--- src/rtl/serial_addsub.sv ---
`default_nettype none
// ============================================================================
// Module      : serial_addsub
// Description : Digit-serial adder/subtractor. Processes DIGIT bits per clock,
//               LSB first, with start/busy/done handshake and signed overflow.
// Revision    : 1.0 - initial release
// ============================================================================
module serial_addsub #(
    parameter int WIDTH = 8,
    parameter int DIGIT = 1
) (
    input  logic             clk,
    input  logic             rst,
    input  logic             start,
    input  logic             sub,
    input  logic [WIDTH-1:0] a,
    input  logic [WIDTH-1:0] b,
    input  logic             cin,
    output logic             busy,
    output logic             done,
    output logic [WIDTH-1:0] sum,
    output logic             cout,
    output logic             ovf
);

    localparam int NSTEP = WIDTH / DIGIT;
    localparam int CNT_W = $clog2(NSTEP + 1);
    localparam logic [CNT_W-1:0] LAST_STEP = CNT_W'(NSTEP - 1);

    localparam logic [0:0] S_IDLE = 1'b0;
    localparam logic [0:0] S_RUN  = 1'b1;

    logic [0:0]             r_state;
    logic [CNT_W-1:0]       r_cnt;
    logic [WIDTH-1:0]       r_a_sh;
    logic [WIDTH-1:0]       r_b_sh;
    logic [WIDTH-1:0]       r_work;
    logic                   r_carry;

    logic [DIGIT:0]         w_digit;
    logic [WIDTH+DIGIT-1:0] w_cat;
    logic [WIDTH-1:0]       w_work_next;
    logic                   w_c_out;
    logic                   w_c_msb_in;

    assign w_digit = {1'b0, r_a_sh[DIGIT-1:0]} + {1'b0, r_b_sh[DIGIT-1:0]}
                   + {{DIGIT{1'b0}}, r_carry};
    assign w_c_out = w_digit[DIGIT];
    // Carry into the digit's top bit recovered from its sum bit and operands.
    assign w_c_msb_in  = w_digit[DIGIT-1] ^ r_a_sh[DIGIT-1] ^ r_b_sh[DIGIT-1];
    assign w_cat       = {w_digit[DIGIT-1:0], r_work};
    assign w_work_next = w_cat[WIDTH+DIGIT-1:DIGIT];

    always_ff @(posedge clk) begin
        if (rst) begin
            r_state <= S_IDLE;
            r_cnt   <= '0;
            r_a_sh  <= '0;
            r_b_sh  <= '0;
            r_work  <= '0;
            r_carry <= 1'b0;
            busy    <= 1'b0;
            done    <= 1'b0;
            sum     <= '0;
            cout    <= 1'b0;
            ovf     <= 1'b0;
        end else begin
            done <= 1'b0;
            case (r_state)
                S_IDLE: begin
                    if (start) begin
                        r_a_sh  <= a;
                        r_b_sh  <= sub ? ~b : b;
                        r_carry <= sub ? ~cin : cin;
                        r_cnt   <= '0;
                        busy    <= 1'b1;
                        r_state <= S_RUN;
                    end
                end
                S_RUN: begin
                    r_work  <= w_work_next;
                    r_a_sh  <= r_a_sh >> DIGIT;
                    r_b_sh  <= r_b_sh >> DIGIT;
                    r_carry <= w_c_out;
                    r_cnt   <= r_cnt + 1'b1;
                    if (r_cnt == LAST_STEP) begin
                        sum     <= w_work_next;
                        cout    <= w_c_out;
                        ovf     <= w_c_msb_in ^ w_c_out;
                        busy    <= 1'b0;
                        done    <= 1'b1;
                        r_state <= S_IDLE;
                    end
                end
                default: r_state <= S_IDLE;
            endcase
        end
    end

endmodule
`default_nettype wire

--- config.mk ---
export PLATFORM = asap7
export DESIGN_NAME = serial_addsub
export DESIGN_NICKNAME = d
export VERILOG_FILES = /design/src/rtl/serial_addsub.sv
export SDC_FILE = /design/constraint.sdc
export NUM_CORES = 1
export LEC_CHECK = 0
export BUFFER_PORTS_ARGS = -buffer_cell BUFx2_ASAP7_75t_R
export CAP_MARGIN = 5
export CORE_ASPECT_RATIO = 0.6
export CORE_MARGIN = 1.5
export CORE_UTILIZATION = 45
export CORNER = TC
export DETAILED_ROUTE_END_ITERATION = 16
export GPL_ROUTABILITY_DRIVEN = 0
export PLACE_DENSITY = 0.7
export SETUP_SLACK_MARGIN = 2.0
export SYNTH_ARGS = -nofsm -noshare
export SYNTH_HDL_FRONTEND = slang
export SYNTH_SLANG_ARGS = --single-unit
--- constraint.sdc ---
# times in ps, capacitances in fF
create_clock -name clk -period 190 [get_ports clk]
set_input_delay 9.5 -clock clk [delete_from_list [all_inputs] [get_ports clk]]
set_output_delay 9.5 -clock clk [all_outputs]
set_load 3 [all_outputs]
==> impl.org, run 1 <==
** Run status
- Outcome :: finished, violations left
- The checks that failed: setup timing.

** Detailed routing
- Final routed wire length divided by cell count :: ~1.5 µm
- Number of routed nets with antenna violations :: 0
- In the routed layout, each cell is associated on average with a via count of 6.23.
- Count of routing violations after the opening detailed-route iteration :: 54
- DRC violation count after routing :: 0
- Before antenna repair, the detailed router went through 2 iterations.
- For this block, the via count after detailed routing is 1,857.
- The routed design has ~450 µm of wire.

** Floorplanning
- Site Rows :: 21
- The die covers between 100 and 150 µm².
- Die Wd :: between 10 and 15 µm
- Die Y-Extent :: 9.04 µm
- The total area inside the core boundary comes to 56.9 µm².
- Starting density of the core :: just under 50%
- Top Ports :: 33

** Logic synthesis
- The number of nets handed over by synthesis was between 200 and 250.
- Async SR Flop Fraction :: 0%
- Averaged over all synthesized cells, the footprint is 0.142 µm².
- Cell type contributing the most total cell area after synthesis :: DFFHQNx1_ASAP7_75t_R
- Commonest cells in the netlist :: DFFHQNx1_ASAP7_75t_R (41), INVx1_ASAP7_75t_R (30), NAND2x1_ASAP7_75t_R (28)
- Among all flip-flop cells after synthesis, the most frequent one is DFFHQNx1_ASAP7_75t_R.
- After synthesis the cells add up to roughly 27 µm².
- Most frequently used cell type in the post-synthesis netlist :: DFFHQNx1_ASAP7_75t_R
- The synthesized design devotes to its leading area cell type roughly 44% of total area.
- Area contributors post-synth :: DFFHQNx1_ASAP7_75t_R (44%), OA211x2_ASAP7_75t_R (10%), NAND2x1_ASAP7_75t_R (9.0%)
- Counting flops and latches in the post-synthesis netlist gives between 40 and 50.
- Number of different library cells in the post-synthesis netlist :: 25
- Synth Warn # :: 1
- Summing the sequential cell areas from Yosys gives a little over two fifths of the chip area.
- Number of instances in the synthesized netlist :: roughly 190

** Clock tree
- Number of clock buffers inserted by TritonCTS :: 5
- For the worst-skew pair, the clock arrives at the later sink with an insertion delay of 54 ps.
- Count of clock tree sinks :: 41
- Deepest clock path buffer count :: 2
- The tree is rooted in a BUFx2_ASAP7_75t_R.
- Clock-pin slew reported for the worst setup and hold paths after clock tree synthesis :: between 30 and 40 ps
- Number of levels the H-tree was split into :: 2
- Once the clock tree was built, the setup fixing pass inserted 0 buffers.
- TritonCTS built the clock tree.

** Placement
- Summed over all nets, the half-perimeter wirelength after detailed placement is between 300 and 400 µm.
- Before CTS, the worst setup slack after placement is -12.3 ps.
- Quantity of I/O buffers inserted on ports :: 32
- After detailed placement, the total cell area comes to between 30 and 40 µm².

** Finish
- Area added between synthesis and finish :: 23.1%
- Post-route cell area :: 33.7 µm²
- Fraction of final layout cells with drive strength greater than 1 :: 47.3%
- Fill cells in the final layout number 317.
- The net count of the finished layout is 277.
- 0 antenna diodes ended up in the layout.

** Power and ir drop
- Power spread over the standard cell area amounts to ~15,000 nW/µm².
- Maximum resistive drop on vdd :: slightly below 7000 µV
- Post-layout total power :: about 500 µW
- The analysis attributes to cell leakage a power of 0.0278 µW.

** Critical path
- STA classifies the critical path startpoint as a register.
- For the worst setup path, the data arrival time is between 200 and 250 ps.
- Data required time of the critical path :: between 200 and 250 ps
- The signal on the critical path passes through OR4x1 > OR3x2 > BUFx6f > OAI22x1.
- In this run the register-to-register setup slack is -17 ps.
- STA classifies the critical path endpoint as a register.
- Crit-path slowest cell :: DFFHQNx1_ASAP7_75t_R
- Critical path type :: register to register
- In this run the worst path has a maximum fanout of 7.
- The largest single stage delay on the critical path is between 50 and 60 ps.

** Job
- Max-cap check violation count :: 0

** STA
- Number of failing hold endpoints at the final stage :: 0
- The worst pin sits at a relative slew slack of roughly four fifths.
- Period Utilization, post-route :: 109%
- Minimum setup slack in the final design :: -17.4 ps
- Across all hold checks on the routed design, the worst slack comes to 4.54 ps.
- Setup violation total in the final timing report :: 29
- Max-slew violation count :: 0
- The routed design could run at a clock period as short as between 200 and 250 ps.
- Setup repair after global routing could not meet its margin everywhere.
- Setup Skew :: 5.15 ps
- Derived from the worst setup path, the maximum achievable clock frequency is between 4000 and 5000 MHz.
- At the pin with the least slew margin, the transition time is around 61 ps.

** Hold path
- Class of the tightest hold or removal check :: input pin to register

** Global route
- Across every metal layer, demand over resource in global routing totals around 5.1%.
- Total congestion overflow :: 0
- First-pass GRT wire length :: 772 µm
- Maximum number of pins on one net before global-route repair :: 27
- Via count of the first global-routing pass :: 1,744
-- worst max-delay path: cells and delay by family (launching register included) --
kind | cells | cell delay [ps]
flip-flops | 1 | 60
AND/OR/NAND/NOR | 2 | 91
buffers and inverters | 1 | 25
AO/OA/AOI/OAI | 1 | 15
-- repair_timing --
item	in CTS	in global routing
hold buffers	19	0
gates resized for setup	2	0
pin swaps	8	2
gates cloned	1	0
setup endpoints to repair	33	33
hold endpoints to repair	19	0
-- cells by family after synthesis --
logic type	Yosys count	share of synthesized area, %
simple gates	37	12.3
xor+xnor	11	6.45
buf+inv	48	10.5
fa+ha+maj	1	0.746
flops	41	43.7
compound gates	55	26.3
-- report_power, final --
| group | switching (µW) | internal (µW) | total (µW) |
|---|---|---|---|
| combinational | 45.5 | 52.9 | 98.4 |
| clock | 80.6 | 43.7 | 124 |
| sequential | 8.68 | 270 | 279 |
-- path summary, 6_finish.rpt --
path | start | end | depth (start not counted)
setup / recovery | r_cnt[2] | ovf | 4
hold reg to reg | r_work[6] | sum[5] | 1
setup reg to reg | r_cnt[2] | ovf | 4
hold / removal | rst | done | 4
-- layer usage --
layer | wire length [µm] | global-route usage [%]
M4 | 33 | 1.99
M6 | 0 | 0
M5 | 23 | 2.40
M2 | 198 | 11.8
M3 | 198 | 8.90
M7 | 0 | 0
-- metrics by stage --
step	std cells	setup TNS, ps	util [%]
after floorplan	193	-224	-
after global placement	270	-243	55.1
after detailed placement	270	-225	55.1
after CTS	298	-284	59.1
after global routing	298	-500	59.1
final	298	-302	59.1
-- state kept, by name (all words and copies together), names as in the netlist, 4 cells and up --
register / count
r_a_sh: 8
r_b_sh: 8
sum: 8
r_work: 7
r_cnt: 4
-- area by class of cell --
cell class              instances  area (µm²)  share of cell area, %
repair buffers                 70        5.64                   16.8
inverters                      32        1.46                   4.33
flip-flops and latches         41        12.0                   35.5
clock inverters                 1      0.0729                  0.217
well taps                      42        1.22                   3.64
multi-input cells             105        12.8                   37.9
clock buffers                   7       0.554                   1.65
-- cell usage in the layout, fill, tap and decap left out, drive strengths merged --
cell type and instances:
OAI22 10, AND4 1, XNOR2 10, AO31 2
FA 1, OA211 24, XOR2 1, AND3 1
NAND2 28, AO32 8, AO21 1, OR4 1
OR3 4, AOI21 4, NOR3 1, INV 33
AOI211 7, DFFHQN 41, AND2 1, BUF 77
(Power assumes the default switching activity.)
==> inputs of run 2 (changes only) <==
- TNS_END_PERCENT: not set -> 5
==> run 2 against run 1 <==
Net effect:
- the run still ends with setup timing unresolved
- non-clock buffer count decreased by 1
- final cell count decreased by 1.3%
- largest cell class unchanged
- routed wire length increased by 2.0%
- sequential share of layout area increased by 0.40 points
- critical path depth unchanged
- flip-flop and latch count unchanged
- utilization decreased by 0.67 points
- highest routed layer unchanged
- clock skew decreased by 0.44 ps
- register-to-register slack improved by 3 ps
- worst hold slack improved by 3.6 ps
- setup slack improved by 3.5 ps
- via count decreased by 2.0%
==> impl.org, run 2 (synthesis gave the netlist of run 1 again) <==
** Finish
- 0 antenna diodes ended up in the layout.
- After the last flow step, the layout net total stands at about 280.
- After routing the design area is about 33 µm².
- Most used cells in the layout excluding fill and tap cells :: BUFx2_ASAP7_75t_R (56), DFFHQNx1_ASAP7_75t_R (41), INVx1_ASAP7_75t_R (29), NAND2x1_ASAP7_75t_R (28), OA211x2_ASAP7_75t_R (24)
- The finished layout holds 294 standard cells, fillers aside.
- Area added between synthesis and finish :: 21.7%
- Leaving out fill and tap cells, the most frequent cell in the layout is BUFx2_ASAP7_75t_R.
- Counting the fill cells in the layout gives 304.
- Of the cells placed in the final design, the portion with a size suffix greater than 1 is a little under half.
- In the final layout, the registers with the most flip-flops are r_a_sh (8), r_b_sh (8), sum (8).

** Clock tree
- Number of clock buffers inserted by TritonCTS :: 5
- In this run the clock root is driven by a BUFx2_ASAP7_75t_R.
- Count of clock tree sinks :: a little over 40
- The longest clock path from root to sink contains 2 buffers.
- Number of levels the H-tree was split into :: 2
- For the worst-skew pair, the clock arrives at the later sink with an insertion delay of 52 ps.
- Post-CTS timing repair inserted 0 buffers for setup.
- Clock-pin slew was measured on the worst setup and hold paths at 33 ps.
- TritonCTS built the clock tree.

** Hold path
- Hold Path Cell Cnt :: 4
- Class of the tightest hold or removal check :: input pin to register

** Placement
- Once placement finished, the instance area stood at 31.3 µm².
- Total instance count after detailed placement :: between 200 and 300
- In this run the tool buffered the top-level ports with 32 buffer cells.
- The HPWL after detailed placement is roughly 330 µm.

** STA
- Max-slew violation count :: 0
- On the final layout, the worst hold slack is just over 8 ps.
- In this run the tightest slew margin relative to its limit is about three quarters.
- Setup violations remaining at the end of the flow were counted as 14.
- TNS Setup :: -123 ps
- Measured slew at the worst slew-check pin :: roughly 74 ps
- Minimum setup slack in the final design :: -13.9 ps
- Max Freq :: approximately 4900 MHz
- Period Utilization, post-route :: 107%
- On the final layout, the worst clock skew is about 4.7 ps.
- Shortest clock period the worst path allows after layout :: between 200 and 250 ps
- The number of hold-slack violations in the final timing report came to 0.
- Setup repair after global routing could not meet its margin everywhere.

** Critical path
- Cells on worst reg2reg path :: 4
- At the worst endpoint, the required time is roughly 230 ps.
- Critical path peak fanout :: 6
- Kind of start point of the critical path :: register
- Data arrives at the worst endpoint at between 200 and 250 ps.
- Endpoint class of the critical path :: register
- Critical path type :: register to register

** Global route
- Entering global routing, the biggest net connects 37 pins.
- Total global routing track utilization :: under 10%
- Total congestion overflow :: 0
- The first global-routing pass estimated approximately 760 µm of wire.
- The number of global-route vias before repair is around 1,700.

** Power and ir drop
- In this run the power density over the cells is roughly 15,000 nW/µm².
- The worst-case IR drop observed on VDD is between 6000 and 7000 µV.
- For this design the static power due to leakage is about 0.028 µW.
- Power comes to 500 µW.

** Run status
- The final reports fail on setup timing.
- The run finished, with violations left.

** Floorplanning
- The floorplan step set the die height to between 9 and 10 µm.
- Top Ports :: 33
- Core region area :: roughly 57 µm²
- The floorplan step defined a die boundary enclosing between 100 and 150 µm².
- Site Rows :: 21
- In this run the horizontal extent of the chip is approximately 13 µm.
- Starting density of the core :: about half

** Detailed routing
- Total routed wirelength :: 462 µm
- Detailed Routing Iterations Pass 1 :: 3
- DRC violation count after routing :: 0
- The detail route stage leaves a number of antenna-violating nets equal to 0.
- Vias per std cell :: a little over 6
- Final routed wire length divided by cell count :: 1.57 µm
- Summing over every cut layer, the via total after detailed routing is 1,820.
- The first routing iteration left 37 violations.

** Job
- Across the run, the number of max-cap violations was 0.
## run 2: routing by layer
metal  global-route usage [%]  vias up  routed length (µm)
M3                       8.38       88                 190
M4                       2.23       22                  41
M1                          -      769                   -
M5                       2.15        0                  25
M2                       12.0      941                 205
M7                          0        -                   0
M6                          0        0                   0
## run 2: timing repair
action                                  CTS  global route
endpoints found under the setup margin   26            30
hold endpoints to repair                 17             1
resized for setup                         2             1
pin swaps                                 5             2
cloned                                    0             0
hold buffers                             18             1
## run 2: power breakdown
group | internal (µW) | total [µW] | switching [µW]
logic | 51.9 | 97.1 | 45.2
clock network | 49.1 | 123 | 74.3
registers | 271 | 279 | 8.58
total | 371 | 500 | 128
## run 2: final timing paths
path,from,endpoint,slack [ps]
worst max register to register,r_cnt[2],sum[2],-14
worst min register to register,r_work[2],sum[1],50
worst max-delay path,r_cnt[2],sum[2],-14
worst min-delay path,rst,done,8
## run 2: stage by stage
step,utilization [%],setup WS (ps)
finish,58.4,-13.9
global route,58.4,-16.7
CTS,58.3,-13.2
detailed placement,54.9,-8.16
global placement,54.9,-8.20
floorplan,-,-23.1
## run 2: cell type report
cell class,count,area [µm²],area share (%)
Clock buffer,6,0.569,1.71
Inverter,32,1.46,4.38
Multi-Input combinational cell,104,12.5,37.6
Sequential cell,41,12.0,35.9
Tap cell,42,1.22,3.68
Timing Repair Buffer,69,5.55,16.7
## run 2: worst max-delay path, stage by stage, from the launching register on
cell	delay (ps)
DFFHQNx1_ASAP7_75t_R	58
OR4x1_ASAP7_75t_R	47
OR3x2_ASAP7_75t_R	44
BUFx6f_ASAP7_75t_R	25
OAI22x1_ASAP7_75t_R	13
==> inputs of run 3 (changes only) <==
- PLACE_DENSITY: 0.7 -> 0.67
- SKIP_LAST_GASP: not set -> 1
- clock period: 190 -> 237 ps (I/O delays scaled with it)
==> run 3 against run 2 <==
Net effect:
- the flow now finishes without violations
- largest power group unchanged
- sequential share of layout area rose by 0.46 points
- worst hold slack barely moved
- clock skew rose by 0.42 ps
- first-iteration DRC count rose by 76%
- largest cell class unchanged
- count of clock-buffer cells in the layout rose by 1
- highest routed layer unchanged
- fmax fell by 9.5%
==> impl.org, run 3 (synthesis gave the netlist of run 1 again) <==
** Clock tree
- Counting the buffers created by CTS gives 5.
- Number of buffers inserted by post-CTS setup repair :: 0
- CTS root buf :: BUFx2_ASAP7_75t_R
- At the later pin of the worst-skew pair, clock insertion delay measures 55 ps.
- Counting every sink on the clock net gives 41.
- Deepest clock path buffer count :: 2
- TritonCTS built the clock tree.
- After clock tree synthesis, the clock-pin slew on the worst setup and hold paths is approximately 39 ps.
- Number of levels the H-tree was split into :: 2

** Placement
- Port buffering added 32 buffers.
- Total instance count after detailed placement :: around 260
- Before CTS, the worst setup slack after placement is just over 20 ps.
- The placed instances occupy a cell area of around 31 µm².
- Post-detail-place hpwl :: 317 µm

** Detailed routing
- Count of routing violations after the opening detailed-route iteration :: 65
- Number of routed nets with antenna violations :: 0
- DRC violation count after routing :: 0
- In the routed layout, each cell is associated on average with a via count of 6.38.
- Via count :: 1,868
- After detailed routing, the average wire length per cell comes to between 1.5 and 2 µm.
- The pre-antenna-repair detailed-routing pass consisted of 2 iterations.
- In the final routing, the length of wire on M2 measures a little over 200 µm.
- Detailed routing placed a total of 192 µm of wire on M3.
- Wires add up to between 400 and 500 µm.
- WL M4 :: ~27 µm

** Floorplanning
- For this configuration, the core starts out at a cell density of between 40% and 50%.
- The die is about 9.0 µm tall.
- The core region is between 50 and 60 µm².
- Die outline area :: ~120 µm²
- Die Wd :: ~13 µm
- Top Ports :: 33
- Site Rows :: 21

** Finish
- Fraction of final layout cells with drive strength greater than 1 :: 45.4%
- Fillcell total :: 300
- The library cell used most frequently in the layout, excluding fill and tap cells, is BUFx2_ASAP7_75t_R.
- Layout net count :: 272
- Most used cells in the layout excluding fill and tap cells :: BUFx2_ASAP7_75t_R (60), DFFHQNx1_ASAP7_75t_R (41), INVx1_ASAP7_75t_R (30), NAND2x1_ASAP7_75t_R (28), OA211x2_ASAP7_75t_R (24)
- Post-route cell area :: 32.9 µm²
- The largest registers in the layout are r_a_sh (8), r_b_sh (8), sum (8).
- Ant diodes :: 0
- After the flow finishes, the layout carries non-filler instances totaling around 290.
- Area added between synthesis and finish :: 20.1%

** Power and ir drop
- Standby leakage power :: 0.0266 µW
- In this run the power density over the cells is 12,100 nW/µm².
- Maximum resistive drop on vdd :: 4870 µV

** Critical path
- Critical path peak fanout :: 6
- The worst register-to-register path ends at ovf.
- Worst reg2reg path startpoint :: r_state
- Arrival time at the worst endpoint :: between 200 and 300 ps
- Kind of start point of the critical path :: register
- Data required time of the critical path :: between 200 and 300 ps
- Critical path type :: register to register
- Internal reg-to-reg setup slack :: around 12 ps
- The worst register-to-register path has a depth of 4.
- STA classifies the critical path endpoint as a register.

** Hold path
- Hold Path Cell Cnt :: 4
- The path class of the tightest hold or removal check is input pin to register.
- The startpoint identified for the worst hold timing path is rst.
- Worst Hold Path EP :: r_cnt[0]

** STA
- For the pin with the worst max-slew slack, the measured transition is between 100 and 150 ps.
- Period Utilization, post-route :: 95.1%
- Measured against its own limit, the worst slew margin works out to between 60% and 70%.
- Minimum setup slack in the final design :: about 12 ps
- Shortest clock period the worst path allows after layout :: between 200 and 250 ps
- Setup repair after global routing left no endpoint under its margin.
- Setup Skew :: 5.12 ps
- Setup violations remaining at the end of the flow were counted as 0.
- In the final timing run, aggregate negative setup slack is 0 ps.
- Number of failing hold endpoints at the final stage :: 0
- Max Freq :: ~4400 MHz
- The number of max-slew violations in the final report is 0.

** Run status
- Outcome :: completed

** Global route
- Entering global routing, the biggest net connects 23 pins.
- First-pass GRT wire length :: around 730 µm
- Summed over all layers, the global routing overflow is 0.
- Total global routing track utilization :: around 4.8%
- The number of global-route vias before repair is 1,669.

** Job
- Across the run, the number of max-cap violations was 0.
run 3: worst max-delay path, cell delays in order (launching register included):
cell                  delay [ps]
DFFHQNx1_ASAP7_75t_R          70
OR4x1_ASAP7_75t_R             47
OR3x2_ASAP7_75t_R             43
BUFx3_ASAP7_75t_R             30
OAI22x1_ASAP7_75t_R           18
run 3: how the worst max path moves through the flow:
stage / start / endpoint / cells after the start
after floorplan: r_cnt[0] / ovf / 5
after global placement: r_state / ovf / 4
after detailed placement: r_state / ovf / 4
after CTS: r_state / ovf / 4
after global routing: r_state / ovf / 4
final: r_state / ovf / 4
run 3: layer usage:
| layer | GRT usage (%) | vias up | part of all wire (%) |
|---|---|---|---|
| M3 | 8.06 | 87 | 42 |
| M1 | - | 765 | - |
| M7 | 0 | - | 0 |
| M6 | 0 | 0 | 0 |
| M2 | 11.4 | 988 | 45 |
| M5 | 2.73 | 0 | 6.6 |
| M4 | 1.78 | 28 | 5.9 |
run 3: what timing repair did:
action,in CTS,in global routing
gates resized for setup,0,0
hold endpoints to repair,18,1
hold buffers,21,1
run 3: metrics by stage:
stage,power (µW),hold WS (ps),utilization [%]
after global placement,300,48.8,53.8
final,399,8.18,57.7
after detailed placement,300,48.8,53.8
after global routing,411,5.00,57.7
after floorplan,288,27.1,-
after CTS,400,2.38,57.6
run 3: where the power goes:
part           switching (µW)  internal [µW]
sequential               7.03            217
clock                    66.6           35.0
combinational            34.9           38.9
run 3: area by class of cell:
| class | instances | area, µm² | share of cell area, % |
|---|---|---|---|
| clock buffers | 7 | 0.554 | 1.69 |
| clock inverters | 1 | 0.0729 | 0.222 |
| inverters | 32 | 1.43 | 4.35 |
| multi-input cells | 104 | 12.5 | 38.1 |
| flip-flops and latches | 41 | 12.0 | 36.4 |
| well taps | 42 | 1.22 | 3.73 |
| repair buffers | 66 | 5.10 | 15.5 |
